[config.mk]
export PLATFORM = asap7
export DESIGN_NAME = cnn_layer_sequencer
export DESIGN_NICKNAME = d
export VERILOG_FILES = /design/src/rtl/cnn_seq_pkg.sv /design/src/rtl/cnn_desc_decoder.sv /design/src/rtl/cnn_layer_sequencer.sv
export SDC_FILE = /design/constraint.sdc
export NUM_CORES = 2
export LEC_CHECK = 0
export BUFFER_PORTS_ARGS = -buffer_cell BUFx2_ASAP7_75t_R
export CAP_MARGIN = 40
export CORE_ASPECT_RATIO = 0.7
export CORE_MARGIN = 2
export CORE_UTILIZATION = 65
export CORNER = WC
export CTS_CLUSTER_SIZE = 14
export DETAILED_ROUTE_END_ITERATION = 8
export GPL_TIMING_DRIVEN = 1
export PLACE_DENSITY = 0.85
export SLEW_MARGIN = 20
export SYNTH_ARGS = -nofsm -noshare
export SYNTH_HDL_FRONTEND = slang
export SYNTH_SLANG_ARGS = --single-unit
[constraint.sdc]
# times in ps, capacitances in fF
create_clock -name clk -period 5590 [get_ports clk]
set_clock_uncertainty 10 [all_clocks]
set_input_delay 559 -clock clk [delete_from_list [all_inputs] [get_ports clk]]
set_output_delay 559 -clock clk [all_outputs]
set_load 1 [all_outputs]
[src/rtl/cnn_seq_pkg.sv]
// Shared types and constants for the CNN layer sequencer.
// Holds the FSM state encoding, the layer-type field values,
// the error codes reported on err_code and the bit positions
// of each engine in the one-hot eng_start/eng_done vectors.
package cnn_seq_pkg;

   typedef enum logic [3:0] {
      S_IDLE, S_RD_HDR, S_RD_DESC, S_CHECK, S_DISPATCH,
      S_WAIT_ENG, S_UPDATE, S_DONE, S_ERROR
   } state_t;

   typedef enum logic [1:0] {
      LT_POOL = 2'd0,
      LT_CONV = 2'd1,
      LT_FC   = 2'd2
   } layer_t;

   localparam logic [2:0] ERR_NONE   = 3'd0;
   localparam logic [2:0] ERR_COUNT  = 3'd1;
   localparam logic [2:0] ERR_TYPE   = 3'd2;
   localparam logic [2:0] ERR_WINDOW = 3'd3;
   localparam logic [2:0] ERR_ADDR   = 3'd4;

   // bit positions in {fc,pool,conv}
   localparam int ENG_CONV = 0;
   localparam int ENG_POOL = 1;
   localparam int ENG_FC   = 2;

endpackage

[src/rtl/cnn_desc_decoder.sv]
// Combinational layer-descriptor decoder.
// Inputs : i_type (low 2 bits of descriptor word 0), i_k window size,
//          i_n filter count, i_s / i_c current feature-map side and count,
//          i_desc_ptr address of descriptor word 0.
// Outputs: o_eng_sel one-hot engine {fc,pool,conv}, o_err error code
//          (0 = ok), o_wgt_ptr weight base, o_next_ptr next descriptor,
//          o_next_s / o_next_c geometry after this layer.
module cnn_desc_decoder
   import cnn_seq_pkg::*;
#(
   parameter int DATA_W = 16,
   parameter int ADDR_W = 16,
   parameter int CNT_W  = 8
) (
   input  logic [1:0]        i_type,
   input  logic [DATA_W-1:0] i_k,
   input  logic [CNT_W-1:0]  i_n,
   input  logic [DATA_W-1:0] i_s,
   input  logic [CNT_W-1:0]  i_c,
   input  logic [ADDR_W-1:0] i_desc_ptr,
   output logic [2:0]        o_eng_sel,
   output logic [2:0]        o_err,
   output logic [ADDR_W-1:0] o_wgt_ptr,
   output logic [ADDR_W-1:0] o_next_ptr,
   output logic [DATA_W-1:0] o_next_s,
   output logic [CNT_W-1:0]  o_next_c
);

   localparam int WW = 2 * ADDR_W;
   // two spare bits so ptr+3+W can never wrap before the range check
   localparam int PW = WW + 2;

   logic [WW-1:0] w_k, w_n, w_s, w_c, w_wlen;
   logic [PW-1:0] w_next_full;

   assign w_k = WW'(i_k);
   assign w_n = WW'(i_n);
   assign w_s = WW'(i_s);
   assign w_c = WW'(i_c);

   assign o_wgt_ptr  = i_desc_ptr + ADDR_W'(3);
   assign o_next_ptr = w_next_full[ADDR_W-1:0];

   always_comb begin
      o_eng_sel   = '0;
      o_err       = ERR_NONE;
      w_wlen      = '0;
      o_next_s    = i_s;
      o_next_c    = i_c;
      case (i_type)
         2'(LT_CONV): begin
            o_eng_sel[ENG_CONV] = 1'b1;
            if (i_k == '0 || !i_k[0] || i_k > i_s) o_err = ERR_WINDOW;
            w_wlen   = w_k * w_k * w_n * w_c + w_n;
            o_next_s = i_s - i_k + DATA_W'(1);
            o_next_c = i_n;
         end
         2'(LT_POOL): begin
            o_eng_sel[ENG_POOL] = 1'b1;
            if (i_k == '0 || i_k > i_s) o_err = ERR_WINDOW;
            // guard keeps the divider defined on the error path
            o_next_s = (i_k == '0) ? i_s : i_s / i_k;
         end
         2'(LT_FC): begin
            o_eng_sel[ENG_FC] = 1'b1;
            w_wlen   = w_s * w_s * w_c * w_n + w_n;
            o_next_s = DATA_W'(1);
            o_next_c = i_n;
         end
         default: o_err = ERR_TYPE;
      endcase
      w_next_full = PW'(i_desc_ptr) + PW'(3) + PW'(w_wlen);
      if (o_err == ERR_NONE && w_next_full > PW'({ADDR_W{1'b1}}))
         o_err = ERR_ADDR;
   end

endmodule

[src/rtl/cnn_layer_sequencer.sv]
// CNN layer sequencer: fetches a layer-count header and 3-word layer
// descriptors over a one-word read handshake, validates each layer,
// dispatches it to the conv/pool/fc engine with computed operand
// addresses and ping-pongs feature maps between two buffers.
// Ports: clk/reset (sync, active high); start + cfg_* run setup;
//        mem_rd_* descriptor read port; eng_start/eng_done one-hot
//        engine handshake {fc,pool,conv}; eng_* operand outputs;
//        busy/done/error/err_code/layer_idx status.
module cnn_layer_sequencer
   import cnn_seq_pkg::*;
#(
   parameter int DATA_W     = 16,
   parameter int ADDR_W     = 16,
   parameter int MAX_LAYERS = 16,
   parameter int CNT_W      = 8
) (
   input  logic              clk,
   input  logic              reset,
   input  logic              start,
   input  logic [ADDR_W-1:0] cfg_layer_addr,
   input  logic [ADDR_W-1:0] cfg_img_addr,
   input  logic [DATA_W-1:0] cfg_img_size,
   input  logic [CNT_W-1:0]  cfg_img_count,
   input  logic [ADDR_W-1:0] cfg_buf_a,
   input  logic [ADDR_W-1:0] cfg_buf_b,
   output logic              mem_rd_req,
   output logic [ADDR_W-1:0] mem_rd_addr,
   input  logic              mem_rd_valid,
   input  logic [DATA_W-1:0] mem_rd_data,
   output logic [2:0]        eng_start,
   input  logic [2:0]        eng_done,
   output logic [ADDR_W-1:0] eng_img_addr,
   output logic [ADDR_W-1:0] eng_out_addr,
   output logic [ADDR_W-1:0] eng_wgt_addr,
   output logic [DATA_W-1:0] eng_img_size,
   output logic [DATA_W-1:0] eng_win_size,
   output logic [CNT_W-1:0]  eng_img_count,
   output logic [CNT_W-1:0]  eng_filt_count,
   output logic              busy,
   output logic              done,
   output logic              error,
   output logic [2:0]        err_code,
   output logic [CNT_W-1:0]  layer_idx
);

   state_t r_state, w_next;

   logic [ADDR_W-1:0] r_layer_addr, r_buf_a, r_buf_b, r_desc_ptr, r_cur_img;
   logic [DATA_W-1:0] r_s, r_k;
   logic [CNT_W-1:0]  r_c, r_n, r_l, r_layer_idx;
   logic [1:0]        r_type, r_word;
   logic              r_pp;       // 0: output to buf_a, 1: output to buf_b
   logic [2:0]        r_err_code;
   logic [ADDR_W-1:0] r_eng_img, r_eng_out, r_eng_wgt;
   logic [DATA_W-1:0] r_eng_s, r_eng_k;
   logic [CNT_W-1:0]  r_eng_c, r_eng_n;

   logic [2:0]        w_eng_sel, w_err;
   logic [ADDR_W-1:0] w_wgt_ptr, w_next_ptr;
   logic [DATA_W-1:0] w_next_s;
   logic [CNT_W-1:0]  w_next_c;
   logic              w_hdr_bad, w_last, w_idle_like;

   cnn_desc_decoder #(.DATA_W(DATA_W), .ADDR_W(ADDR_W), .CNT_W(CNT_W)) u_dec (
      .i_type     (r_type),
      .i_k        (r_k),
      .i_n        (r_n),
      .i_s        (r_s),
      .i_c        (r_c),
      .i_desc_ptr (r_desc_ptr),
      .o_eng_sel  (w_eng_sel),
      .o_err      (w_err),
      .o_wgt_ptr  (w_wgt_ptr),
      .o_next_ptr (w_next_ptr),
      .o_next_s   (w_next_s),
      .o_next_c   (w_next_c)
   );

   assign w_hdr_bad   = (mem_rd_data == '0) || (mem_rd_data > DATA_W'(MAX_LAYERS));
   assign w_last      = (r_layer_idx + CNT_W'(1)) == r_l;
   assign w_idle_like = (r_state == S_IDLE) || (r_state == S_DONE) || (r_state == S_ERROR);

   // state register
   always_ff @(posedge clk) begin
      if (reset) r_state <= S_IDLE;
      else       r_state <= w_next;
   end

   // next state
   always_comb begin
      w_next = r_state;
      case (r_state)
         S_IDLE, S_DONE, S_ERROR: if (start) w_next = S_RD_HDR;
         S_RD_HDR:   if (mem_rd_valid) w_next = w_hdr_bad ? S_ERROR : S_RD_DESC;
         S_RD_DESC:  if (mem_rd_valid && r_word == 2'd2) w_next = S_CHECK;
         S_CHECK:    w_next = (w_err != ERR_NONE) ? S_ERROR : S_DISPATCH;
         S_DISPATCH: w_next = S_WAIT_ENG;
         S_WAIT_ENG: if ((eng_done & w_eng_sel) != 3'b000) w_next = S_UPDATE;
         S_UPDATE:   w_next = w_last ? S_DONE : S_RD_DESC;
         default:    w_next = S_IDLE;
      endcase
   end

   // outputs
   always_comb begin
      mem_rd_req  = 1'b0;
      mem_rd_addr = '0;
      eng_start   = 3'b000;
      case (r_state)
         S_RD_HDR: begin
            mem_rd_req  = 1'b1;
            mem_rd_addr = r_layer_addr;
         end
         S_RD_DESC: begin
            mem_rd_req  = 1'b1;
            mem_rd_addr = r_desc_ptr + ADDR_W'(r_word);
         end
         S_DISPATCH: eng_start = w_eng_sel;
         default: ;
      endcase
      busy  = !w_idle_like;
      done  = (r_state == S_DONE);
      error = (r_state == S_ERROR);
   end

   // datapath; decoder inputs stay frozen from CHECK through UPDATE
   always_ff @(posedge clk) begin
      if (reset) begin
         r_layer_addr <= '0; r_buf_a <= '0; r_buf_b <= '0;
         r_desc_ptr   <= '0; r_cur_img <= '0;
         r_s <= '0; r_k <= '0; r_c <= '0; r_n <= '0; r_l <= '0;
         r_type <= '0; r_word <= '0; r_pp <= 1'b0;
         r_layer_idx <= '0; r_err_code <= ERR_NONE;
         r_eng_img <= '0; r_eng_out <= '0; r_eng_wgt <= '0;
         r_eng_s <= '0; r_eng_k <= '0; r_eng_c <= '0; r_eng_n <= '0;
      end else begin
         case (r_state)
            S_IDLE, S_DONE, S_ERROR: if (start) begin
               r_layer_addr <= cfg_layer_addr;
               r_buf_a      <= cfg_buf_a;
               r_buf_b      <= cfg_buf_b;
               r_desc_ptr   <= cfg_layer_addr + ADDR_W'(1);
               r_cur_img    <= cfg_img_addr;
               r_s          <= cfg_img_size;
               r_c          <= cfg_img_count;
               r_pp         <= 1'b0;
               r_word       <= 2'd0;
               r_layer_idx  <= '0;
               r_err_code   <= ERR_NONE;
            end
            S_RD_HDR: if (mem_rd_valid) begin
               r_l <= mem_rd_data[CNT_W-1:0];
               if (w_hdr_bad) r_err_code <= ERR_COUNT;
            end
            S_RD_DESC: if (mem_rd_valid) begin
               case (r_word)
                  2'd0:    r_type <= mem_rd_data[1:0];
                  2'd1:    r_k    <= mem_rd_data;
                  default: r_n    <= mem_rd_data[CNT_W-1:0];
               endcase
               r_word <= (r_word == 2'd2) ? 2'd0 : r_word + 2'd1;
            end
            S_CHECK: begin
               if (w_err != ERR_NONE) begin
                  r_err_code <= w_err;
               end else begin
                  r_eng_img <= r_cur_img;
                  r_eng_out <= r_pp ? r_buf_b : r_buf_a;
                  r_eng_wgt <= w_wgt_ptr;
                  r_eng_s   <= r_s;
                  r_eng_k   <= r_k;
                  r_eng_c   <= r_c;
                  r_eng_n   <= r_n;
               end
            end
            S_UPDATE: begin
               r_s         <= w_next_s;
               r_c         <= w_next_c;
               r_cur_img   <= r_pp ? r_buf_b : r_buf_a;
               r_pp        <= !r_pp;
               r_desc_ptr  <= w_next_ptr;
               r_layer_idx <= r_layer_idx + CNT_W'(1);
            end
            default: ;
         endcase
      end
   end

   assign eng_img_addr   = r_eng_img;
   assign eng_out_addr   = r_eng_out;
   assign eng_wgt_addr   = r_eng_wgt;
   assign eng_img_size   = r_eng_s;
   assign eng_win_size   = r_eng_k;
   assign eng_img_count  = r_eng_c;
   assign eng_filt_count = r_eng_n;
   assign err_code       = r_err_code;
   assign layer_idx      = r_layer_idx;

endmodule
# After elaboration in Yosys (flattened, before gate mapping)
# Cells that the tools add are included.
# word_totals
register_bits,252
inputBits,111
out_inout_bits,130
wordCells,152
# classes
add_sub_neg,11
multipliers,6
div_mod_pow,1
n_lt_le_gt_ge,3
eq_ne,23
n_mux,44
bitwise,3
n_reduce_logical,38
# op_table
operator,count
$mul 32x8->32,4
$pmux 16 s2,4
$mux 16,5
$add 32x8->32,2
$mul 16x16->32,2
$pmux 32 s2,1
$pmux 16 s3,1
$add 34x32->34,1
$gt 34x16->1 const B,1
$add 16x1->16 const B,2
$logic_not 16->1,2
$pmux 8 s2,2
$pmux 4 s7,1
$mux 4,6
$mux 8,3
$mux 3,7
$pmux 3 s3,2
$add 16x2->17 const B,1
$add 16x2->16,1
$add 16x2->16 const B,1
$div 16x16->16,1
$eq 4x3->1 const B,4
$gt 16x16->1,1
$gt 16x5->1 const B,1
other kinds (32),73

# Longest topological paths before layout
# depth
word_depth,12
ltp_mapped,118
mapped_depth_nobuf,104

# By module
# From an unflattened synthesis, not the netlist that was laid out.
# hier_totals
hier_cells,8608
hier_area_um2,973.302
# modules_own_cells
module,instances,cells_per_inst,area_per_inst_um2,seq_area_each_um2
cnn_desc_decoder,1,7006,782.057,0.000
cnn_layer_sequencer,1,1602,191.246,73.483

# Worst setup path before layout
# No wires, ideal clock.
# synth_path
path_kind,reg2reg
from,register r_k[0]
to,register r_s[0]
setup_ps,29.8
t_arrival_ps,5331.6
slack_ps,218.6
stages_incl_launch_ff,116
n_path_buf,13
period_less_slack_ps,5371.4
path_cell_list,DFFHQNx1 -> INVx1 -> BUFx2 -> BUFx2 -> BUFx2 -> BUFx2 -> BUFx2 -> AND2x2 -> FAx1 -> FAx1 -> INVx1 -> AND5x2 -> AND2x2 -> XNOR2x2 -> INVx1 -> FAx1 -> NAND2x1 -> AO221x1 -> [80 not listed] -> AND2x2 -> XNOR2x2 -> INVx1 -> FAx1 -> OR2x2 -> AO221x1 -> OA211x2 -> OA21x2 -> OA211x2 -> OR5x1 -> AND2x2 -> AO221x1 -> OR4x1 -> XNOR2x2 -> AND4x1 -> AO221x1 -> AOI211x1 -> OAI22x1
# synth_between
elab_chain_cells,4
word_cells_on_any_way,9
classes_between,add/sub (2); div (1); eq/ne (1); mux (3); reduce/logical (2)
# synth_rtl
item,line_no,text
from (decl),cnn_layer_sequencer.sv:49,"logic [DATA_W-1:0] r_s, r_k;"
from (signal assigned),cnn_layer_sequencer.sv:158,2'd1: r_k <= mem_rd_data;
$div 16x16->16 / $sub 16x16->16 (equally long branches),"cnn_desc_decoder.sv:62, cnn_desc_decoder.sv:55",
$mux 16 / $add 16x1->16 (equally long branches),"cnn_desc_decoder.sv:62, cnn_desc_decoder.sv:55",
$pmux 16 s3,cnn_desc_decoder.sv:50,case (i_type)
$pmux 16 s2,cnn_layer_sequencer.sv:137,case (r_state)
to (signal assigned),cnn_layer_sequencer.sv:144,r_s <= cfg_img_size;
to (signal assigned),cnn_layer_sequencer.sv:177,r_s <= w_next_s;
to (decl),cnn_layer_sequencer.sv:49,
# Several ways; a longest one is shown, not always the timed one. The select of a mux whose other input is x is not followed.
# A chain may end at the register's enable or synchronous reset.

# Final worst setup path
# layout_path
from,register r_k[6]
to,register r_s[0]
# layout_between
elab_chain_cells,4
word_cells_on_any_way,7
classes_between,div (1); eq/ne (1); mux (3); reduce/logical (2)
# layout_rtl
item,line_no,text
$div 16x16->16,cnn_desc_decoder.sv:62,o_next_s = (i_k == '0) ? i_s : i_s / i_k;
$mux 16,cnn_desc_decoder.sv:62,
$pmux 16 s3,cnn_desc_decoder.sv:50,
$pmux 16 s2,cnn_layer_sequencer.sv:137,
# Several ways; a longest one is shown, not always the timed one. The select of a mux whose other input is x is not followed.

==> results.py <==
metrics = {
    "route": {
        "viasPerCell": 8.49,
        "wl_per_cell_um": 2.82,
        "first_iter_violations": 2094,
        "ant_nets": 0,
        "wl_mm": 24.0,
        "post-route-drc-count": 0,
        "drtPass1Iterations": 5,
        "vias": 72200,
    },
    "cts": {
        "root_buffer": "BUFx16f",
        "clk_pin_slew_ps": 21,
        "clk_latency_ps": 122,
        "cts_buffer_depth": 3,
        "htree_levels": 1,
        "tritoncts": "built",
        "cts-buffers-inserted": 22,
        "ctsHoldBuffers": 0,
        "clock-sinks": 252,
    },
    "worst_setup_path": {
        "reg2reg_to": "r_s[0]",
        "cpMostUsedCell": "INVx1",
        "cp.required_ps": 5670,
        "critPathLaunchType": "flip-flop",
        "endpoint": "r_s[0]",
        "cp.depth": 107,
        "crit_family": "compound AO/OA/AOI/OAI gates",
        "critPathArrivalTime_ps": 5590,
        "cp_slowest_cell": "OR5x2",
        "rr_worst_depth": 107,
        "timing.rr.start": "r_k[6]",
        "critPathKind": "reg2reg",
        "crit_path_start": "r_k[6]",
        "end_kind": "flip-flop",
        "cp_max_fo": 12,
        "worst-path-buf-inv": 12,
        "rrSetupSlack_ps": 80,
        "slowest_delay_ps": 110,
    },
    "timing": {
        "finalHoldWorstSlack_ps": 93.5,
        "max_freq_mhz": 181,
        "finalMaxSlewViolations": 0,
        "tightest_slew_ps": 259,
        "final_hold_viol_count": 0,
        "post-route-period-util_pct": 98.6,
        "tns_ps": 0,
        "relSlewSlack_pct": 19.0,
        "setup_viol": 0,
        "min_period_ps": 5510,
    },
    "finish": {
        "fillerInstances": 6903,
        "area_delta_synth_final_pct": 0.487,
        "layout.cells.non_filler": 8500,
        "ff_latch_area_sq_um": 74.5,
        "diodes": 0,
        "num-nets-final": 9170,
        "layout-drive-gt1-share_pct": 38.1,
        "post-route-util_pct": 66.2,
        "multi_input_area_sq_um": 760,
    },
    "floorplanning": {
        "dieHeight_um": 36.0,
        "start_util_pct": 65.9,
        "die-area_sq_mm": 0.00179,
        "die_w_um": 49.7,
        "io_pins": 241,
        "rows": 117,
        "core_area_sq_mm": 0.00144,
    },
    "synth": {
        "post-synth-top-count-cell": "INVx1",
        "yosys-top-cells-area": "FAx1 19%, XNOR2x2 12%, NOR2x1 7.9%",
        "ys_async_sr_fraction_pct": 0,
        "synth_cells": 8434,
        "synth_seq_cells": 252,
        "synthFlopType": "DFFHQNx1",
        "yosys.area_share.simple_pct": 24.6,
        "synth_xor_area_share_pct": 14.9,
        "synthTopCellsByCount": "1,479 x INVx1, 867 x FAx1, 862 x NOR2x1, 706 x XNOR2x2, 662 x BUFx2",
        "synth-compound-area-share_pct": 16.8,
        "synth_top_cell_by_area": "FAx1",
        "synth_comb_area_leader": "simple AND/OR/NAND/NOR gates",
        "yosys_warnings": 1,
        "yosysTopAreaCellShare_pct": 18.6,
        "synth_area_sq_um": 949,
        "synthAdderAreaFrac_pct": 23.7,
        "avgSynthCellArea_sq_um": 0.113,
        "synth_nets": 9412,
        "ys_seq_area_share_pct": 7.74,
        "synth_cell_types": 48,
    },
    "placement": {
        "place_congestion": 0.659,
        "hpwl_mm": 19.0,
        "portBuffers": 240,
        "placed_cells": 8421,
    },
    "global_routing": {
        "grt_pass1_vias": 65800,
        "grt_usage_pct": 15.6,
        "grt_max_degree": 112,
        "grt_pass1_wl_mm": 36.2,
        "gr-total-overflow": 0,
    },
    "flow_run": {
        "maxCapViolCount": 0,
    },
    "outcome": {
        "status": "finished, final reports clean",
    },
    "hold_path": {
        "hp-class": "reg2reg",
    },
}
==> placed cells by master, fill, tap and decap left out, drive strengths merged, types with 7 or more instances in the layout <==
cell type  synthesis  final
AND2             278    278
AND3             143    143
AND4              82     82
AND5              27     27
AO21             275    275
AO211             41     41
AO22              25     25
AO221             63     63
AO31              16     16
AO32              71     71
AOI21             71     71
AOI211            46     46
AOI22             12     12
AOI221            17     17
BUF              692    462
DFFHQN           252    252
FA               867    867
INV             1479   1480
MAJ              362    362
NAND2            402    402
NAND3             25     25
NOR2             862    862
NOR3              17     17
OA21             221    221
OA211            302    302
OA22              15     15
OA31              22     22
OA33               7      7
OAI21             85     86
OAI22             20     20
OR2              432    432
OR3              203    203
OR4               88     88
OR5               25     25
XNOR2            712    712
XOR2             170    170
==> stage by stage <==
stage               cell area (sq um)  setup slack [ps]
floorplan                         949               219
global placement                  937              90.5
detailed placement                937             -29.0
CTS                               949              11.4
global route                      954             -13.3
finish                            954              79.9
==> kinds of logic (layout without fill, tap and decap cells) <==
kind of cell | Yosys count | in the layout
xor gates and xnor gates | 882 | 882
DFF | 252 | 252
adders and majority gates | 1229 | 1229
and+or+nand+nor | 2584 | 2584
buffers and inverters | 2171 | 1943
AOI/OAI and AO/OA | 1316 | 1317
==> layer usage <==
layer	vias to the layer above	wire, um	GRT usage (%)
M1	24300	-	-
M2	39500	6790	35.4
M7	-	0	0.00617
M3	7608	11100	30.2
M4	714	5250	8.14
M5	34	752	2.62
M6	0	39	0
==> worst min path at each step <==
stage,startpoint,endpoint,slack [ps],cells past startpoint
4_1_cts,err_code[2],err_code[2],93,2
6_report,err_code[2],err_code[2],94,2
5_1_grt,err_code[2],err_code[2],98,2
2_1_floorplan,err_code[2],err_code[2],89,2
3_3_place_gp,err_code[1],err_code[1],93,2
3_5_place_dp,err_code[1],err_code[1],92,2
==> area by class of cell <==
type | instances | share of cell area (%)
clock inverters | 2 | 0.0688
repair buffers | 425 | 3.57
multi-input cells | 6012 | 79.7
clock buffers | 37 | 1.11
inverters | 1479 | 6.80
well taps | 293 | 0.896
flip-flops and latches | 252 | 7.82
==> tightest hold or removal path: cells and delay by family (launching register included) <==
family,cells,cell delay (ps)
and+or+nand+nor,1,12
DFF,1,76
AOI/OAI and AO/OA,1,35
==> timing repair <==
action                                  CTS  global route
gates cloned                              0             1
hold endpoints to repair                  0             0
setup buffers                             8            19
endpoints found under the setup margin    1             2
gates resized for setup                   0            17
pin swaps                                 2             8
Power is left out: the tool's default activity adds up to more than one toggle a clock period on the data nets, which glitch-free logic cannot reach.
